<file path="config.mk">
export PLATFORM = asap7
export DESIGN_NAME = io_port_bank
export DESIGN_NICKNAME = d
export VERILOG_FILES = /design/src/rtl/io_port_pkg.sv /design/src/rtl/switch_debounce.sv /design/src/rtl/io_port_bank.sv
export SDC_FILE = /design/constraint.sdc
export NUM_CORES = 1
export LEC_CHECK = 0
export BUFFER_PORTS_ARGS = -buffer_cell BUFx2_ASAP7_75t_R
export CORE_UTILIZATION = 40
export CORNER = WC
export CTS_CLUSTER_SIZE = 40
export DETAILED_ROUTE_END_ITERATION = 6
export GPL_ROUTABILITY_DRIVEN = 0
export MAX_ROUTING_LAYER = M5
export SLEW_MARGIN = 20
export SYNTH_ARGS = -nofsm -noshare
export SYNTH_HDL_FRONTEND = slang
export SYNTH_HIERARCHICAL = 1
export SYNTH_MINIMUM_KEEP_SIZE = 0
export SYNTH_SLANG_ARGS = --single-unit
export TNS_END_PERCENT = 100
</file>
<file path="constraint.sdc">
# times in ps, capacitances in fF
create_clock -name clk -period 310 [get_ports clk]
set_input_delay 31 -clock clk [delete_from_list [all_inputs] [get_ports clk]]
set_output_delay 31 -clock clk [all_outputs]
set_load 1 [all_outputs]
</file>
<file path="src/rtl/io_port_pkg.sv">
// Shared definitions for the IO port bank: bus width and register addresses.
package io_port_pkg;

    localparam int BUS_W = 32;

    localparam logic [1:0] ADDR_SW_STATE = 2'd0;
    localparam logic [1:0] ADDR_LED      = 2'd1;
    localparam logic [1:0] ADDR_CHANGE   = 2'd2;
    localparam logic [1:0] ADDR_IRQ_EN   = 2'd3;

endpackage

</file>
<file path="src/rtl/switch_debounce.sv">
// One switch channel: multi-flop synchroniser followed by a persistence-count debouncer.
module switch_debounce #(
    parameter int SYNC_STAGES     = 2,
    parameter int DEBOUNCE_CYCLES = 4
) (
    input  logic clk,
    input  logic reset,
    input  logic raw_i,
    output logic stable_o,
    output logic toggle_o
);

    localparam int CNT_W = (DEBOUNCE_CYCLES > 1) ? $clog2(DEBOUNCE_CYCLES) : 1;
    localparam logic [CNT_W-1:0] CNT_LAST = CNT_W'(DEBOUNCE_CYCLES - 1);

    logic [SYNC_STAGES-1:0] sync_q, sync_d;
    logic                   stable_q, stable_d;
    logic [CNT_W-1:0]       cnt_q, cnt_d;
    logic                   sync_s;
    logic                   load_s;

    // Shift the synchroniser, count while the synced level disagrees, load on terminal count.
    always_comb begin
        sync_d   = {sync_q[SYNC_STAGES-2:0], raw_i};
        sync_s   = sync_q[SYNC_STAGES-1];
        stable_d = stable_q;
        cnt_d    = '0;
        load_s   = 1'b0;
        if (sync_s != stable_q) begin
            if (cnt_q == CNT_LAST) begin
                load_s   = 1'b1;
                stable_d = sync_s;
                cnt_d    = '0;
            end else begin
                cnt_d = cnt_q + CNT_W'(1);
            end
        end else begin
            cnt_d = '0;
        end
    end

    // State registers.
    always_ff @(posedge clk or posedge reset) begin
        if (reset) begin
            sync_q   <= '0;
            stable_q <= 1'b0;
            cnt_q    <= '0;
        end else begin
            sync_q   <= sync_d;
            stable_q <= stable_d;
            cnt_q    <= cnt_d;
        end
    end

    // toggle_o marks the edge on which stable_o is about to flip.
    assign stable_o = stable_q;
    assign toggle_o = load_s;

endmodule

</file>
<file path="src/rtl/io_port_bank.sv">
// Debounced switch inputs, LED outputs and change-interrupt logic behind a small register bus.
module io_port_bank
    import io_port_pkg::*;
#(
    parameter int SW_WIDTH        = 16,
    parameter int LED_WIDTH       = 16,
    parameter int SYNC_STAGES     = 2,
    parameter int DEBOUNCE_CYCLES = 4
) (
    input  logic                 clk,
    input  logic                 reset,
    input  logic [SW_WIDTH-1:0]  switches,
    output logic [LED_WIDTH-1:0] led,
    input  logic [1:0]           bus_addr,
    input  logic                 bus_wr_en,
    input  logic [BUS_W-1:0]     bus_wdata,
    input  logic                 bus_rd_en,
    output logic [BUS_W-1:0]     bus_rdata,
    output logic                 bus_rdata_valid,
    output logic                 irq
);

    logic [SW_WIDTH-1:0]  sw_stable_s;
    logic [SW_WIDTH-1:0]  sw_toggle_s;
    logic [LED_WIDTH-1:0] led_q, led_d;
    logic [SW_WIDTH-1:0]  change_q, change_d;
    logic [SW_WIDTH-1:0]  irq_en_q, irq_en_d;
    logic [BUS_W-1:0]     rdata_q, rdata_d;
    logic                 rvalid_q, rvalid_d;
    logic                 irq_q, irq_d;
    logic                 unused_wdata_s;

    for (genvar i = 0; i < SW_WIDTH; i++) begin : g_sw
        switch_debounce #(
            .SYNC_STAGES     (SYNC_STAGES),
            .DEBOUNCE_CYCLES (DEBOUNCE_CYCLES)
        ) u_debounce (
            .clk      (clk),
            .reset    (reset),
            .raw_i    (switches[i]),
            .stable_o (sw_stable_s[i]),
            .toggle_o (sw_toggle_s[i])
        );
    end

    // Register writes, change capture (set beats clear) and the read-data pipeline.
    always_comb begin
        led_d    = led_q;
        irq_en_d = irq_en_q;
        change_d = change_q;
        rdata_d  = '0;
        rvalid_d = 1'b0;

        if (bus_wr_en) begin
            case (bus_addr)
                ADDR_LED:    led_d    = bus_wdata[LED_WIDTH-1:0];
                ADDR_CHANGE: change_d = change_q & ~bus_wdata[SW_WIDTH-1:0];
                ADDR_IRQ_EN: irq_en_d = bus_wdata[SW_WIDTH-1:0];
                default:     led_d    = led_q;
            endcase
        end else begin
            led_d = led_q;
        end
        change_d = change_d | sw_toggle_s;

        // Reads sample the pre-edge register values, so a same-cycle write or set is not visible.
        if (bus_rd_en) begin
            rvalid_d = 1'b1;
            case (bus_addr)
                ADDR_SW_STATE: rdata_d[SW_WIDTH-1:0]  = sw_stable_s;
                ADDR_LED:      rdata_d[LED_WIDTH-1:0] = led_q;
                ADDR_CHANGE:   rdata_d[SW_WIDTH-1:0]  = change_q;
                ADDR_IRQ_EN:   rdata_d[SW_WIDTH-1:0]  = irq_en_q;
                default:       rdata_d = '0;
            endcase
        end else begin
            rvalid_d = 1'b0;
        end

        irq_d = |(change_q & irq_en_q);
    end

    // Register state.
    always_ff @(posedge clk or posedge reset) begin
        if (reset) begin
            led_q    <= '0;
            change_q <= '0;
            irq_en_q <= '0;
            rdata_q  <= '0;
            rvalid_q <= 1'b0;
            irq_q    <= 1'b0;
        end else begin
            led_q    <= led_d;
            change_q <= change_d;
            irq_en_q <= irq_en_d;
            rdata_q  <= rdata_d;
            rvalid_q <= rvalid_d;
            irq_q    <= irq_d;
        end
    end

    assign unused_wdata_s  = ^bus_wdata;
    assign led             = led_q;
    assign bus_rdata       = rdata_q;
    assign bus_rdata_valid = rvalid_q;
    assign irq             = irq_q;

endmodule
</file>
<file path="asap7_excerpts/config.mk">
# From asap7/config.mk (excerpt)
# A value set with ?= is a default, which the design's own settings replace.
export DONT_USE_CELLS          = *x1p*_ASAP7* *xp*_ASAP7*
export DONT_USE_CELLS          += SDF* ICG*
export MIN_ROUTING_LAYER       ?= M2
export MIN_CLK_ROUTING_LAYER   ?= M4
export MAX_ROUTING_LAYER       ?= M7
</file>
<file path="asap7_excerpts/tech.lef">
# From asap7/lef/asap7_tech_1x_201209.lef (excerpt)
LAYER M2
  TYPE ROUTING ;
  DIRECTION HORIZONTAL ;
  WIDTH 0.018 ;
  PITCH 0.045 0.036 ;
END M2
LAYER M3
  TYPE ROUTING ;
  DIRECTION VERTICAL ;
  PITCH 0.036 ;
  WIDTH 0.018 ;
END M3
LAYER M4
  TYPE ROUTING ;
  DIRECTION HORIZONTAL ;
  PITCH 0.048 ;
  WIDTH 0.024 ;
END M4
LAYER M5
  TYPE ROUTING ;
  DIRECTION VERTICAL ;
  PITCH 0.048 ;
  WIDTH 0.024 ;
END M5
LAYER M6
  TYPE ROUTING ;
  DIRECTION HORIZONTAL ;
  PITCH 0.064 ;
  WIDTH 0.032 ;
END M6
LAYER M7
  TYPE ROUTING ;
  DIRECTION VERTICAL ;
  PITCH 0.064 ;
  WIDTH 0.032 ;
  TYPE ROUTING ;
  DIRECTION VERTICAL ;
END M7
# From asap7/lef/asap7sc7p5t_28_R_1x_220121a.lef (excerpt)
SITE asap7sc7p5t
  CLASS CORE ;
  SIZE 0.054 BY 0.270 ;
END asap7sc7p5t
</file>
<file path="asap7_excerpts/setRC.tcl">
# From asap7/setRC.tcl (excerpt)
# kohm/um and fF/um, for estimates until the routed wires are extracted.
set_layer_rc -layer M2 -resistance 4.62311E-02 -capacitance 1.84542E-01
set_layer_rc -layer M3 -resistance 3.63251E-02 -capacitance 1.53955E-01
set_layer_rc -layer M4 -resistance 2.03083E-02 -capacitance 1.89434E-01
set_layer_rc -layer M5 -resistance 1.93005E-02 -capacitance 1.71593E-01
set_layer_rc -layer M6 -resistance 1.18619E-02 -capacitance 1.76146E-01
set_layer_rc -layer M7 -resistance 1.25311E-02 -capacitance 1.47030E-01
set_wire_rc -signal -resistance 3.23151E-02 -capacitance 1.73323E-01
set_wire_rc -clock -resistance 5.13971E-02 -capacitance 1.44549E-01
</file>
<file path="asap7_excerpts/cells.lib">
/* Excerpt of the cell library that the flow read, with its values unchanged. It holds, for a
   selection of cell families, the type with the most total area after synthesis of the first run.
   Some cells of the worst setup path after synthesis of the first run are included. Delay tables
   are given for some arcs of that path. The other tables are samples, cut to their first index
   points. All files have the units and conditions of the first. Other cells, attributes and tables
   are omitted. */
/* asap7/lib/NLDM/asap7sc7p5t_AO_RVT_SS_nldm_211120.lib.gz */
library (asap7sc7p5t_AO_RVT_SS_nldm_211120) {
  delay_model : table_lookup;
  capacitive_load_unit (1,ff);
  leakage_power_unit : "1pW";
  time_unit : "1ps";
  voltage_unit : "1V";
  input_threshold_pct_fall : 50;
  input_threshold_pct_rise : 50;
  nom_temperature : 100;
  nom_voltage : 0.63;
  output_threshold_pct_fall : 50;
  output_threshold_pct_rise : 50;
  slew_lower_threshold_pct_fall : 10;
  slew_lower_threshold_pct_rise : 10;
  slew_upper_threshold_pct_fall : 90;
  slew_upper_threshold_pct_rise : 90;
  operating_conditions (PVT_0P63V_100C) {
    process : 1;
    temperature : 100;
    voltage : 0.63;
  }
  lu_table_template (delay_template_7x7_x1) {
    variable_1 : input_net_transition;
    variable_2 : total_output_net_capacitance;
  }
  cell (AO211x2_ASAP7_75t_R) {
    area : 0.23328;
    pin (Y) {
      direction : output;
      function : "(A1 * A2) + (B) + (C)";
      timing () {
        related_pin : "A1";
        timing_sense : positive_unate;
        timing_type : combinational;
        cell_rise (delay_template_7x7_x1) {
          index_1 ("5, 10, 20, 40, 80, 160, 320");
          index_2 ("1.44, 2.88, 5.76, 11.52, 23.04, 46.08, 92.16");
          values ( \
            "38.7525, 44.9364, 55.4964, 74.7822, 112.151, 186.221, 333.945", \
            "40.1729, 46.3533, 56.9173, 76.199, 113.569, 187.649, 335.369", \
            "43.254, 49.429, 59.9883, 79.286, 116.661, 190.742, 338.466", \
            "50.1375, 56.2058, 66.736, 86.0151, 123.389, 197.474, 345.201", \
            "62.4049, 68.6283, 79.1893, 98.5245, 135.913, 210.046, 357.776", \
            "81.0382, 87.5322, 98.3074, 117.766, 155.396, 229.485, 377.17", \
            "108.431, 115.549, 126.725, 146.238, 183.828, 258.132, 405.873" \
          );
        }
      }
    }
    pin (A1) {
      direction : input;
      capacitance : 0.843544;
      rise_capacitance : 0.834482;
      fall_capacitance : 0.843544;
    }
    pin (A2) {
      direction : input;
      capacitance : 0.793978;
      rise_capacitance : 0.789468;
      fall_capacitance : 0.793978;
    }
    pin (B) {
      direction : input;
      capacitance : 0.768002;
      rise_capacitance : 0.759513;
      fall_capacitance : 0.768002;
    }
    pin (C) {
      direction : input;
      capacitance : 0.807729;
      rise_capacitance : 0.807729;
      fall_capacitance : 0.805662;
    }
  }
}
/* asap7/lib/NLDM/asap7sc7p5t_INVBUF_RVT_SS_nldm_220122.lib.gz */
library (asap7sc7p5t_INVBUF_RVT_SS_nldm_211120) {
  lu_table_template (delay_template_7x7_x1) {
    variable_1 : input_net_transition;
    variable_2 : total_output_net_capacitance;
  }
  cell (INVx1_ASAP7_75t_R) {
    area : 0.04374;
    leakage_power () {
      value : 707.158;
    }
    pin (Y) {
      direction : output;
      function : "!A";
      timing () {
        related_pin : "A";
        timing_sense : negative_unate;
        timing_type : combinational;
        cell_rise (delay_template_7x7_x1) {
          index_1 ("5, 10, 20, 40, 80, 160, 320");
          index_2 ("0.72, 1.44, 2.88, 5.76, 11.52, 23.04, 46.08");
          values ( \
            "9.93603, 14.6233, 23.8787, 42.3144, 79.1168, 152.711, 299.817", \
            "11.7055, 16.4251, 25.6911, 44.1006, 80.8881, 154.471, 301.598", \
            "15.21, 20.0288, 29.3156, 47.7034, 84.4857, 158.116, 305.027", \
            "20.1677, 26.8262, 36.9058, 55.3468, 92.0173, 165.379, 312.396", \
            "26.7299, 36.0015, 49.924, 70.5385, 107.323, 180.453, 327.172", \
            "35.0102, 47.861, 67.3146, 96.2208, 137.845, 211.234, 357.597", \
            "45.5214, 63.2034, 89.6068, 130.32, 188.379, 272.288, 419.513" \
          );
        }
      }
    }
    pin (A) {
      direction : input;
      capacitance : 0.578766;
      rise_capacitance : 0.578766;
      fall_capacitance : 0.578112;
    }
  }
}
/* asap7/lib/NLDM/asap7sc7p5t_SEQ_RVT_SS_nldm_220123.lib */
library (asap7sc7p5t_SEQ_RVT_SS_nldm_220123) {
  power_lut_template (passive_power_template_7x1) {
    variable_1 : input_transition_time;
  }
  cell (DFFASRHQNx1_ASAP7_75t_R) {
    area : 0.37908;
    leakage_power () {
      value : 4004.39;
    }
    pin (QN) {
      direction : output;
      function : "IQN";
    }
    pin (CLK) {
      direction : input;
      capacitance : 0.433982;
      rise_capacitance : 0.433982;
      fall_capacitance : 0.433396;
      internal_power () {
        when : "(!D * !RESETN * !SETN * !QN)";
        rise_power (passive_power_template_7x1) {
          index_1 ("5, 10, 20");
          values ( \
            "0.212268, 0.210696, 0.208206" \
          );
        }
      }
    }
    pin (D) {
      direction : input;
      capacitance : 0.527811;
      rise_capacitance : 0.527811;
      fall_capacitance : 0.521693;
    }
    pin (RESETN) {
      direction : input;
      capacitance : 0.704025;
      rise_capacitance : 0.704025;
      fall_capacitance : 0.701066;
    }
    pin (SETN) {
      direction : input;
      capacitance : 1.02641;
      rise_capacitance : 1.02641;
      fall_capacitance : 1.0259;
    }
    ff (IQN,IQNN) {
      clear : "!SETN";
      clocked_on : "CLK";
      next_state : "!D";
      preset : "!RESETN";
    }
  }
}
/* asap7/lib/NLDM/asap7sc7p5t_SIMPLE_RVT_SS_nldm_211120.lib.gz */
library (asap7sc7p5t_SIMPLE_RVT_SS_nldm_211120) {
  lu_table_template (delay_template_7x7_x1) {
    variable_1 : input_net_transition;
    variable_2 : total_output_net_capacitance;
  }
  cell (AND4x2_ASAP7_75t_R) {
    area : 0.11664;
    pin (Y) {
      direction : output;
      function : "(A * B * C * D)";
      timing () {
        related_pin : "B";
        timing_sense : positive_unate;
        timing_type : combinational;
        cell_rise (delay_template_7x7_x1) {
          index_1 ("5, 10, 20, 40, 80, 160, 320");
          index_2 ("1.44, 2.88, 5.76, 11.52, 23.04, 46.08, 92.16");
          values ( \
            "49.9968, 57.4131, 69.439, 90.0973, 128.112, 202.32, 350.048", \
            "51.2255, 58.6372, 70.6791, 91.3243, 129.357, 203.57, 351.299", \
            "53.5712, 60.9657, 73.0195, 93.6572, 131.688, 205.916, 353.644", \
            "58.2064, 65.751, 77.7386, 98.3469, 136.396, 210.612, 358.342", \
            "67.5584, 75.0341, 87.1622, 107.83, 145.724, 219.973, 367.703", \
            "82.3403, 90.0085, 102.393, 123.51, 161.96, 236.157, 383.89", \
            "104.306, 112.577, 125.429, 146.774, 185.201, 260.245, 407.832" \
          );
        }
      }
    }
    pin (A) {
      direction : input;
      capacitance : 0.551918;
      rise_capacitance : 0.551509;
      fall_capacitance : 0.551918;
    }
    pin (B) {
      direction : input;
      capacitance : 0.510145;
      rise_capacitance : 0.510145;
      fall_capacitance : 0.500609;
    }
    pin (C) {
      direction : input;
      capacitance : 0.506516;
      rise_capacitance : 0.506516;
      fall_capacitance : 0.496073;
    }
    pin (D) {
      direction : input;
      capacitance : 0.524189;
      rise_capacitance : 0.524189;
      fall_capacitance : 0.512559;
    }
  }
  cell (OR3x1_ASAP7_75t_R) {
    area : 0.08748;
    leakage_power () {
      value : 1201.74;
    }
    pin (Y) {
      direction : output;
      function : "(A) + (B) + (C)";
    }
    pin (A) {
      direction : input;
      capacitance : 0.549179;
      rise_capacitance : 0.549179;
      fall_capacitance : 0.548439;
    }
    pin (B) {
      direction : input;
      capacitance : 0.510903;
      rise_capacitance : 0.504309;
      fall_capacitance : 0.510903;
    }
    pin (C) {
      direction : input;
      capacitance : 0.511424;
      rise_capacitance : 0.50249;
      fall_capacitance : 0.511424;
    }
  }
  cell (XOR2x1_ASAP7_75t_R) {
    area : 0.17496;
    leakage_power () {
      value : 3092.04;
    }
    pin (Y) {
      direction : output;
      function : "(A * !B) + (!A * B)";
    }
    pin (A) {
      direction : input;
      capacitance : 1.40758;
      rise_capacitance : 1.40758;
      fall_capacitance : 1.39127;
    }
    pin (B) {
      direction : input;
      capacitance : 1.41527;
      rise_capacitance : 1.41527;
      fall_capacitance : 1.36887;
    }
  }
}
</file>
-- Yosys cells after proc, flatten, opt, wreduce, memory -nomap -nowiden
Cells that the tools add are included.
- register bits: 162
- output and inout bits: 50
- logic and storage cells: 198
- reductions and logical operators: 20
- mux-type cells: 69
- add/subtract/negate cells: 16
- eq/ne operators: 35
- bitwise gates (word level): 4
- operators with widths (cell ; count):
    2-to-1 mux 2 bit ; 32
    case mux 16 bit (4 select lines) ; 1
    2-to-1 mux 16 bit ; 3
    equality test 2 bit (second input constant) ; 18
    AND reduction 2 bit ; 18
    2-to-1 mux 1 bit ; 33
    adder 2 x 1 -> 2 bit (second input constant) ; 16
    AND 16 bit ; 2
    inequality test 1 bit ; 16
    NOT 16 bit ; 1
    bitwise OR 16 bit ; 1
    OR reduction 16 bit ; 1
    equality test 2 x 1 -> 1 bit (second input constant) ; 1
    logical NOT 2 bit ; 1

-- Depth between registers and ports, before layout
Gate-level depths: netlist of the first run.
- depth in word-level cells: 5
- gate-level depth with buffers: 5
- depth with buffers taken out: 3

-- By module
The synthesis of the first run kept the hierarchy.
- modules (own cells, without submodules) (module ; instances ; sequential area each (sq um) ; area an instance (sq um) ; cells an instance):
    io_port_bank ; 1 ; 25.019 ; 53.202 ; 382
    switch_debounce ; 16 ; 1.895 ; 2.989 ; 17

-- Worst setup path before layout of the first run
OpenSTA, ideal clock, no wires.
- kind: flip-flop to flip-flop
- start point: register irq_en_q[0]
- end point: register rdata_q[0], in the netlist bus_rdata[0]
- stages on the path, launching flop included: 4
- arrival: 206.1 ps
- path slack: 67.9 ps
- clock period less this slack: 242.1 ps
- path buffers: 0
- setup time: 36.0 ps
- data required time: 274.0 ps
- path through: DFFASRHQNx1 -> INVx1 -> AO211x2 -> AND4x2
- cells in the longest elaborated chain, start to end: 2
- ends and longest elaborated chain (element ; RTL line ; source):
    start: declaration ; io_port_bank.sv:27 ; logic [SW_WIDTH-1:0] irq_en_q, irq_en_d;
    start signal: assignment ; io_port_bank.sv:95 ; irq_en_q <= irq_en_d;
    case mux 16 bit (4 select lines) ; io_port_bank.sv:69 ; case (bus_addr)
    2-to-1 mux 16 bit ; io_port_bank.sv:67 ; if (bus_rd_en) begin
    via rdata_d[0] ; io_port_bank.sv:28 ; logic [BUS_W-1:0] rdata_q, rdata_d;
    end signal: assignment ; io_port_bank.sv:96 ; rdata_q <= rdata_d;
    end: declaration ; io_port_bank.sv:28 ;
The timed path passes the listed nets, and every way through them passes these cells.
A chain may end at the register's enable or synchronous reset.

-- Final worst setup path of the first run
- start point: register rdata_q[3], in the netlist bus_rdata[3]
- end point: output bus_rdata[3]
- RTL lines (element ; RTL line ; source):
    end: declaration ; io_port_bank.sv:18 ; output logic [BUS_W-1:0] bus_rdata,
No word-level cell between the ends.

-- The excerpt's cells in the synthesized netlist of the first run
- instances and area (cell type ; count ; area (sq um)):
    DFFASRHQNx1 ; 146 ; 55.346
    INVx1 ; 132 ; 5.774
    OR3x1 ; 64 ; 5.599
    XOR2x1 ; 32 ; 5.599
    AO211x2 ; 16 ; 3.732
    AND4x2 ; 14 ; 1.633
    types not in the excerpt (19) ; 250 ; 23.343
    total ; 654 ; 101.025

-- Slew, load and delay along the worst setup path after synthesis of the first run
OpenSTA, ideal clock, no wires.
- kind: flip-flop to flip-flop
- launch clock arrival: 0.0 ps
- arcs (cell type ; timing arc ; transitions ; input slew (ps) ; load (fF) ; arc delay (ps) ; arrival at the output (ps)):
    DFFASRHQNx1 ; CLK -> QN ; rise -> fall ; 0.0 ; 2.01 ; 93.5 ; 93.5
    INVx1 ; A -> Y ; fall -> rise ; 50.9 ; 0.83 ; 23.1 ; 116.6
    AO211x2 ; A1 -> Y ; rise -> rise ; 27.2 ; 0.51 ; 41.8 ; 158.4
    AND4x2 ; B -> Y ; rise -> rise ; 15.0 ; 0.53 ; 47.7 ; 206.1
- arrival: 206.1 ps
- data required time: 274.0 ps
- path slack: 67.9 ps

==> results.yml, run 1 <==
route:
  m4WireLength_um: 131
  m3RoutedLength_um: 915
  first_iter_violations: 130
  detail_route.wl_per_cell_um: 1.67
  vias_per_cell: 5.72
  vias: 6469
  number_of_search_and_repair_iterations_in_the_first_detailed_routing_pass: 3
  detail_route.drc_violations: 0
  m2_length_um: 780
  finalWirelength_um: 1890
  detail-route-antenna-nets: 0
synth:
  synth_seq_cells: 146
  synth_cells: 654
  ys_types: 25
  synth-warning-count: 48
  syn-cell-area_um2: 101
  most_common_flop_cell_mapped_by_yosys: "DFFASRHQNx1_ASAP7_75t_R"
  async_reset_ff_share_pct: 100
  synthesis.area_per_instance_um2: 0.154
  synth_sequential_area_ratio_pct: 54.8
sta:
  maxClockFrequency_mhz: 3290
  drv_slew: 0
  finalSetupViolCount: 0
  final_min_period_over_clock_period_pct: 98.0
  finalWorstPathRequiredPeriod_ps: 304
  timing.max_slew.rel_slack_pct: 64.2
  finalClockSkew_ps: 8.16
  max_slew.worst_pin.slew_ps: 115
  hold_viol_final: 0
  unrepaired_setup_endpoints_after_global_routing: "true"
setup_path:
  criticalPathCategory: "reg -> out"
  arrival_time_reported_for_the_critical_path_endpoint_ps: 273
  critical_path.startpoint_type: "flop"
  worstPathRequired_ps: 279
  end_kind: "primary output"
  crit_path_max_fanout: 1
outcome:
  result_of_the_run: "complete, no violations"
hold_path:
  min-delay-path-class: "in -> reg"
clocking:
  cts_num_sinks: 146
  htreeDepth: 4
  number_of_buffers_on_the_longest_clock_path: 2
  cts_tree: "done"
  clkLatencyLatePin_ps: 124
  number_of_buffers_created_by_cts: 17
  cts-root-buf: "BUFx4_ASAP7_75t_R"
  clk_transition_reported_paths_ps: 24
floorplanning:
  boundaryPins: 104
  die-height_um: 17.9
  die_area_um2: 320
  die_width_um: 17.9
  number_of_placement_rows: 58
  start_util_pct: 40.8
  design.core.area_um2: 248
placed_design:
  port-buffer-count: 71
  dpl.cell_count: 962
  dp_hpwl_um: 1340
  placedInstanceArea_um2: 114
grt:
  via_count_of_the_first_global_routing_pass: 6029
  global_route_wire_length_before_repair_um: 3040
  grt_max_degree: 39
  grt.total_usage_pct: 9.62
  gr-total-overflow: 0
power:
  vdd_ir_drop_max_mv: 4.64
  power.static_leakage_uw: 1.15
  cellPowerDensity_nw_per_um2: 12000
layout:
  insertedDiodeCount: 0
  final_nets: 1056
  finish.instance_area_um2: 130
  drive_gt1_share_pct: 40.5
  final_cells: 1131
  syn_to_final_growth_pct: 28.2
  final_common_cell: "BUFx2_ASAP7_75t_R"
  layout.cells.most_common_list: "204 x BUFx2_ASAP7_75t_R, 146 x DFFASRHQNx1_ASAP7_75t_R, 146 x TIEHIx1_ASAP7_75t_R, 115 x INVx1_ASAP7_75t_R, 64 x OR3x1_ASAP7_75t_R"
run:
  drv_cap: 0
-- through the flow --
stage / hold WS, ps / util [%] / total power [uW] / setup slack, ps / TNS [ps]
after floorplan: 12.1 / - / 1040 / 67.9 / 0
after global placement: 37.8 / 46.0 / 1110 / 11.8 / 0
after detailed placement: 37.9 / 46.0 / 1120 / 11.5 / 0
after CTS: 0.536 / 51.4 / 1540 / 0.492 / 0
after global routing: 0.321 / 52.3 / 1610 / -4.37 / -25.1
final: 4.24 / 52.3 / 1550 / 6.27 / 0
-- registers in the layout, summed over array words and instances (netlist names) --
name                      count
g_sw.u_debounce/sync_q       32
change_q                     16
irq                           1
g_sw.u_debounce/cnt_q        32
bus_rdata_valid               1
led                          16
irq_en_q                     16
bus_rdata                    16
g_sw.u_debounce/stable_o     16
-- timing repair --
action | CTS | global route
setup buffers | 0 | 18
hold endpoints to repair | 145 | 11
endpoints found under the setup margin | 6 | 21
hold buffers | 111 | 8
gates resized for setup | 6 | 20
-- logic make-up after synthesis --
kind of cell,count (synthesis),synth area share (%)
AND/OR/NAND/NOR,183,16.7
buffers and inverters,171,9.28
flip-flops,146,54.8
AO/OA/AOI/OAI,104,12.9
XOR/XNOR,32,5.54
other,18,0.779
-- power by group --
group	internal (uW)	switching, uW	total (uW)	leakage, uW
Sequential	552	126	678	0.355
Clock	231	174	405	0.100
Combinational	279	186	466	0.691
Total	1060	486	1550	1.15
-- synth_stat cells (all sizes together), types with 8 or more instances --
master | number | share of area, %
OA21 | 48 | 4.8
NOR2 | 33 | 2.9
AO211 | 16 | 3.7
TIEHI | 17 | 0.74
XOR2 | 32 | 5.5
AOI21 | 16 | 1.8
AND2 | 48 | 4.2
NAND2 | 19 | 1.8
BUF | 38 | 3.5
OA22 | 8 | 1.2
OR3 | 64 | 5.5
DFFASRHQN | 146 | 55
AND4 | 18 | 2.0
AO21 | 16 | 1.4
INV | 133 | 5.8
-- worst paths after layout --
check	start	end	slack [ps]	cells after the start
max	bus_rdata[3]$_DFF_PP0_	bus_rdata[3]	6	2
min	bus_wdata[15]	led[15]$_DFFE_PP0P_	4	4
max reg2reg	irq_en_q[11]$_DFFE_PP0P_	bus_rdata[11]$_DFF_PP0_	54	3
min reg2reg	g_sw[0].u_debounce/sync_q[0]$_DFF_PP0_	g_sw[0].u_debounce/sync_q[1]$_DFF_PP0_	59	1
max in group asynchronous	reset	bus_rdata[5]$_DFF_PP0_	204	6
min in group asynchronous	reset	g_sw[14].u_debounce/sync_q[0]$_DFF_PP0_	24	5
-- worst max-delay path, stage by stage (launching register included) --
cell and delay [ps]:
DFFASRHQNx1_ASAP7_75t_R 101, INVx1_ASAP7_75t_R 21, BUFx3_ASAP7_75t_R 28
-- layout make-up --
| cell class | instances | area [um^2] |
|---|---|---|
| clock buffer | 22 | 4.20 |
| fill | 1366 | 118 |
| timing repair buffer | 223 | 17.0 |
| inverter | 133 | 6.14 |
| multi-input combinational | 319 | 35.5 |
| tap | 116 | 3.38 |
| sequential | 146 | 55.3 |
| tie | 162 | 7.09 |
| clock inverter | 10 | 0.889 |
-- routing by layer --
layer  vias up  track usage, %  part of all wire, %
M7           -               -                    0
M6           0               -                    0
M5           0            2.44                  3.2
M4          58            1.74                  6.9
M3         274            14.3                   48
M2        3645            18.0                   41
M1        2492               -                    -
Note: power is estimated with default switching activity, not from simulation.
==> run 2: changes to the inputs <==
==> constraint.sdc (replaced) <==
# times in ps, capacitances in fF
create_clock -name clk -period 310 [get_ports clk]
set_input_delay 46.5 -clock clk [delete_from_list [all_inputs] [get_ports clk]]
set_output_delay 46.5 -clock clk [all_outputs]
set_load 1 [all_outputs]
==> results.yml, run 2 (synthesized netlist as in run 1, its figures left out) <==
setup_path:
  critical_path.startpoint_type: "flop"
  r2r_start: "led[9]$_DFFE_PP0P_"
  ff2ff_setup_slack_ps: 31
  worstRegToRegCells: 5
  worstPathRequired_ps: 264
  setup.worst_path.start: "bus_rdata[3]$_DFF_PP0_"
  arrival_time_reported_for_the_critical_path_endpoint_ps: 270
  timing.rr.end: "bus_rdata[9]$_DFF_PP0_"
  end_kind: "primary output"
  criticalPathCategory: "reg -> out"
  crit_path_max_fanout: 1
  critPathCapture: "bus_rdata[3]"
power:
  cell_internal_pwr_uw: 1060
  clockPowerShare_pct: 25.9
  sw_frac_of_total_pct: 31.1
  power_frac_seq_pct: 43.9
  vdd_ir_drop_max_mv: 4.38
  power.static_leakage_uw: 1.15
  switchingPower_uw: 482
  comb_power_share_pct: 30.2
  cellPowerDensity_nw_per_um2: 12000
clocking:
  number_of_buffers_on_the_longest_clock_path: 2
  cts_num_sinks: 146
  clk_transition_reported_paths_ps: 23
  cts_tree: "done"
  number_of_buffers_created_by_cts: 17
  cts-root-buf: "BUFx4_ASAP7_75t_R"
  htreeDepth: 4
  clkLatencyLatePin_ps: 124
floorplanning:
  die_width_um: 17.9
  number_of_placement_rows: 58
  die_area_um2: 320
  start_util_pct: 40.8
  design.core.area_um2: 248
  boundaryPins: 104
  die-height_um: 17.9
outcome:
  failed_checks: "negative setup slack"
  result_of_the_run: "finished, violations left"
grt:
  global_route_wire_length_before_repair_um: 2980
  grt_max_degree: 32
  gr-total-overflow: 0
  via_count_of_the_first_global_routing_pass: 5902
  grt.total_usage_pct: 9.45
layout:
  fin_util_pct: 52.2
  final_common_cell: "BUFx2_ASAP7_75t_R"
  final_layout_fill_cell_count: 1364
  final_nets: 1047
  layout.cells.most_common_list: "166 x BUFx2_ASAP7_75t_R, 146 x DFFASRHQNx1_ASAP7_75t_R, 146 x TIEHIx1_ASAP7_75t_R, 115 x INVx1_ASAP7_75t_R, 64 x OR3x1_ASAP7_75t_R"
  insertedDiodeCount: 0
  largestRegisters: "g_sw.u_debounce/cnt_q x32, g_sw.u_debounce/sync_q x32"
  finish.instance_area_um2: 129
  drive_gt1_share_pct: 39.9
  syn_to_final_growth_pct: 28.0
sta:
  finalSetupViolCount: 8
  final_min_period_over_clock_period_pct: 102
  finalWorstPathRequiredPeriod_ps: 316
  hold_viol_final: 0
  drv_slew: 0
  maxClockFrequency_mhz: 3160
  finalClockSkew_ps: 7.99
  max_slew.worst_pin.slew_ps: 117
  fin_ws_ps: -6.38
  setup_tns_ps: -19.6
  timing.max_slew.rel_slack_pct: 63.5
  unrepaired_setup_endpoints_after_global_routing: "true"
placed_design:
  placedInstanceArea_um2: 114
  dp_hpwl_um: 1310
  port-buffer-count: 71
hold_path:
  min-delay-path-class: "in -> async"
route:
  vias: 6378
  detail_route.wl_per_cell_um: 1.63
  detail-route-antenna-nets: 0
  vias_per_cell: 5.69
  finalWirelength_um: 1830
  first_iter_violations: 105
  detail_route.drc_violations: 0
  number_of_search_and_repair_iterations_in_the_first_detailed_routing_pass: 4
run:
  drv_cap: 0
## run 2: changes by cell type in the layout (fill, tap and decap cells not counted)
cell               change
BUFx3_ASAP7_75t_R     +27
BUFx5_ASAP7_75t_R      +1
INVx3_ASAP7_75t_R      -1
BUFx2_ASAP7_75t_R     -38
INVx4_ASAP7_75t_R      +1
## run 2: metal layers
| metal | vias to the layer above | track usage (%) | part of all wire, % | wire [um] |
|---|---|---|---|---|
| M1 | 2471 | - | - | - |
| M2 | 3569 | 17.7 | 41 | 745 |
| M3 | 272 | 13.8 | 48 | 872 |
| M4 | 66 | 2.02 | 7.9 | 144 |
| M5 | 0 | 2.25 | 3.4 | 62 |
| M6 | 0 | - | 0 | 0 |
| M7 | - | - | 0 | 0 |
## run 2: worst max-delay path, cell delays in order (launching register included)
cell	delay, ps
DFFASRHQNx1_ASAP7_75t_R	97
INVx1_ASAP7_75t_R	22
BUFx3_ASAP7_75t_R	28
## run 2: area by class of cell
type | instances | area, um^2 | share of cell area (%)
Clock buffer | 21 | 4.13 | 3.19
Clock inverter | 10 | 0.904 | 0.699
Inverter | 133 | 6.14 | 4.75
Multi-Input combinational cell | 319 | 35.5 | 27.5
Sequential cell | 146 | 55.3 | 42.8
Tap cell | 116 | 3.38 | 2.62
Tie cell | 162 | 7.09 | 5.48
Timing Repair Buffer | 214 | 16.8 | 13.0
## run 2: power by group through the flow
stage / combinational (uW) / sequential (uW) / clock, uW
3_3_place_gp: 428 / 686 / 0
3_5_place_dp: 431 / 686 / 0
6_report: 467 / 679 / 401
4_1_cts: 463 / 680 / 408
5_1_grt: 496 / 690 / 421
2_1_floorplan: 375 / 668 / 0
## run 2: through the flow
| step | cells | total power (uW) | hold WS, ps | worst slack [ps] |
|---|---|---|---|---|
| finish | 1121 | 1550 | 11.2 | -6.38 |
| global route | 1121 | 1610 | 8.27 | -18.7 |
| CTS | 1110 | 1550 | 0.116 | -8.27 |
| detailed placement | 964 | 1120 | 53.4 | 19.1 |
| global placement | 964 | 1110 | 53.2 | 18.7 |
| floorplan | 798 | 1040 | 27.6 | 56.5 |
## run 2: how the worst min path moves through the flow
stage                start                                endpoint  slack (ps)  cells after the start
4_1_cts        switches[9]  g_sw[9].u_debounce/sync_q[0]$_DFF_PP0_         0.1                      4
6_report             reset   g_sw[4].u_debounce/cnt_q[1]$_DFF_PP0_          11                      4
3_3_place_gp   switches[1]  g_sw[1].u_debounce/sync_q[0]$_DFF_PP0_          53                      1
5_1_grt              reset   g_sw[4].u_debounce/cnt_q[1]$_DFF_PP0_           8                      4
2_1_floorplan    bus_rd_en               bus_rdata_valid$_DFF_PP0_          28                      0
3_5_place_dp   switches[2]  g_sw[2].u_debounce/sync_q[0]$_DFF_PP0_          53                      1
## run 2: repair_timing
action                                  in CTS  in global routing
resized for setup                           39                 11
endpoints found under the setup margin      23                 34
hold endpoints to repair                   102                  1
setup buffers                               16                 10
hold buffers                                99                  1
==> run 3: changes to the inputs <==
--- a/config.mk
+++ b/config.mk
@@ -6,12 +6,13 @@
 export NUM_CORES = 1
 export LEC_CHECK = 0
 export BUFFER_PORTS_ARGS = -buffer_cell BUFx2_ASAP7_75t_R
-export CORE_UTILIZATION = 40
+export CORE_UTILIZATION = 53
 export CORNER = WC
 export CTS_CLUSTER_SIZE = 40
 export DETAILED_ROUTE_END_ITERATION = 6
 export GPL_ROUTABILITY_DRIVEN = 0
 export MAX_ROUTING_LAYER = M5
+export PLACE_DENSITY = 0.79
 export SLEW_MARGIN = 20
 export SYNTH_ARGS = -nofsm -noshare
 export SYNTH_HDL_FRONTEND = slang
==> results.yml, run 3 (synthesized netlist as in run 1, its figures left out) <==
layout:
  final_nets: 1045
  final_cells: 1103
  fin_util_pct: 69.1
  drive_gt1_share_pct: 39.8
  insertedDiodeCount: 0
  largestRegisters: "g_sw.u_debounce/cnt_q x32, g_sw.u_debounce/sync_q x32"
  final_common_cell: "BUFx2_ASAP7_75t_R"
  syn_to_final_growth_pct: 27.2
  layout.cells.most_common_list: "166 x BUFx2_ASAP7_75t_R, 146 x DFFASRHQNx1_ASAP7_75t_R, 146 x TIEHIx1_ASAP7_75t_R, 115 x INVx1_ASAP7_75t_R, 64 x OR3x1_ASAP7_75t_R"
sta:
  finalClockSkew_ps: 8.80
  max_slew.worst_pin.slew_ps: 121
  setup_tns_ps: -15.9
  unrepaired_setup_endpoints_after_global_routing: "true"
  maxClockFrequency_mhz: 3180
  finalSetupViolCount: 7
  timing.max_slew.rel_slack_pct: 62.1
  hold_viol_final: 0
  final_min_period_over_clock_period_pct: 101
  drv_slew: 0
  finalWorstPathRequiredPeriod_ps: 315
  fin_ws_ps: -4.63
setup_path:
  worstPathRequired_ps: 264
  end_kind: "primary output"
  cp_cell_sequence: "INVx1, BUFx3"
  critical-path-max-stage-delay_ps: 98
  critical_path.startpoint_type: "flop"
  criticalPathCategory: "reg -> out"
  arrival_time_reported_for_the_critical_path_endpoint_ps: 268
  cp_slowest_cell: "DFFASRHQNx1_ASAP7_75t_R"
  crit_path_max_fanout: 1
clocking:
  clk_transition_reported_paths_ps: 23
  cts-root-buf: "BUFx4_ASAP7_75t_R"
  htreeDepth: 4
  cts_tree: "done"
  clkLatencyLatePin_ps: 125
  number_of_buffers_on_the_longest_clock_path: 2
  cts_num_sinks: 146
  number_of_buffers_created_by_cts: 17
floorplanning:
  design.core.area_um2: 186
  number_of_placement_rows: 50
  die-height_um: 15.8
  start_util_pct: 54.3
  boundaryPins: 104
  die_width_um: 15.8
  die_area_um2: 250
grt:
  grt_max_degree: 25
  grt.total_usage_pct: 11.8
  global_route_wire_length_before_repair_um: 2890
  via_count_of_the_first_global_routing_pass: 6012
  gr-total-overflow: 0
outcome:
  failed_checks: "negative setup slack"
  result_of_the_run: "finished, violations left"
route:
  first_iter_violations: 185
  finalWirelength_um: 1760
  number_of_search_and_repair_iterations_in_the_first_detailed_routing_pass: 4
  vias_per_cell: 5.91
  m4WireLength_um: 201
  detail_route.drc_violations: 0
  m3RoutedLength_um: 842
  vias: 6524
  m2_length_um: 647
  detail-route-antenna-nets: 0
  detail_route.wl_per_cell_um: 1.60
placed_design:
  dpl.cell_count: 947
  port-buffer-count: 71
  dp_hpwl_um: 1260
power:
  cellPowerDensity_nw_per_um2: 12000
  power.static_leakage_uw: 1.15
  vdd_ir_drop_max_mv: 3.83
  design_power_total_uw: 1540
hold_path:
  min-delay-path-class: "in -> reg"
run:
  drv_cap: 0
## run 3: power breakdown
group	internal, uW	total, uW	switching, uW
sequential	552	679	126
combinational	282	470	187
clock	221	392	171
total	1060	1540	484
## run 3: worst max-delay path, delay by kind of cell, from the launching register on
| family | cells | cell delay, ps |
|---|---|---|
| buffers and inverters | 2 | 47 |
| DFF | 1 | 98 |
## run 3: layout make-up
cell class                      instances  area (um^2)
Multi-Input combinational cell        319         35.5
Clock inverter                         11        0.948
Sequential cell                       146         55.3
Inverter                              133         6.14
Tie cell                              162         7.09
Fill cell                             871         57.4
Tap cell                              100         2.92
Timing Repair Buffer                  212         16.6
Clock buffer                           20         3.95
## run 3: path summary, 6_finish.rpt
path	start	end	slack, ps	depth (start not counted)
max	irq$_DFF_PP0_	irq	-5	2
min	bus_rd_en	bus_rdata[2]$_DFF_PP0_	12	3
min reg2reg	g_sw[0].u_debounce/sync_q[0]$_DFF_PP0_	g_sw[0].u_debounce/sync_q[1]$_DFF_PP0_	62	1
min in group asynchronous	reset	led[12]$_DFFE_PP0P_	29	5
max reg2reg	led[15]$_DFFE_PP0P_	bus_rdata[15]$_DFF_PP0_	31	5
max in group asynchronous	reset	change_q[7]$_DFF_PP0_	156	6
## run 3: layer usage
metal / vias to the layer above / part of all wire [%] / track usage, %
M7: - / 0 / -
M6: 0 / 0 / -
M5: 0 / 4.0 / 2.94
M4: 75 / 11 / 2.97
M3: 454 / 48 / 17.4
M2: 3531 / 37 / 21.4
M1: 2464 / - / -
## run 3: through the flow
stage / worst slack (ps) / hold slack, ps / cell area [um^2]
after floorplan: 56.5 / 27.6 / 107
after global placement: 6.38 / 53.3 / 114
after detailed placement: 6.31 / 53.4 / 114
after CTS: -8.85 / 0.0866 / 128
after global routing: -15.0 / 7.30 / 128
final: -4.63 / 11.7 / 128
## run 3: what timing repair did
action,in CTS,in global routing
gates resized for setup,36,14
setup buffers,16,7
hold buffers,101,1
hold endpoints to repair,86,1
endpoints found under the setup margin,20,34
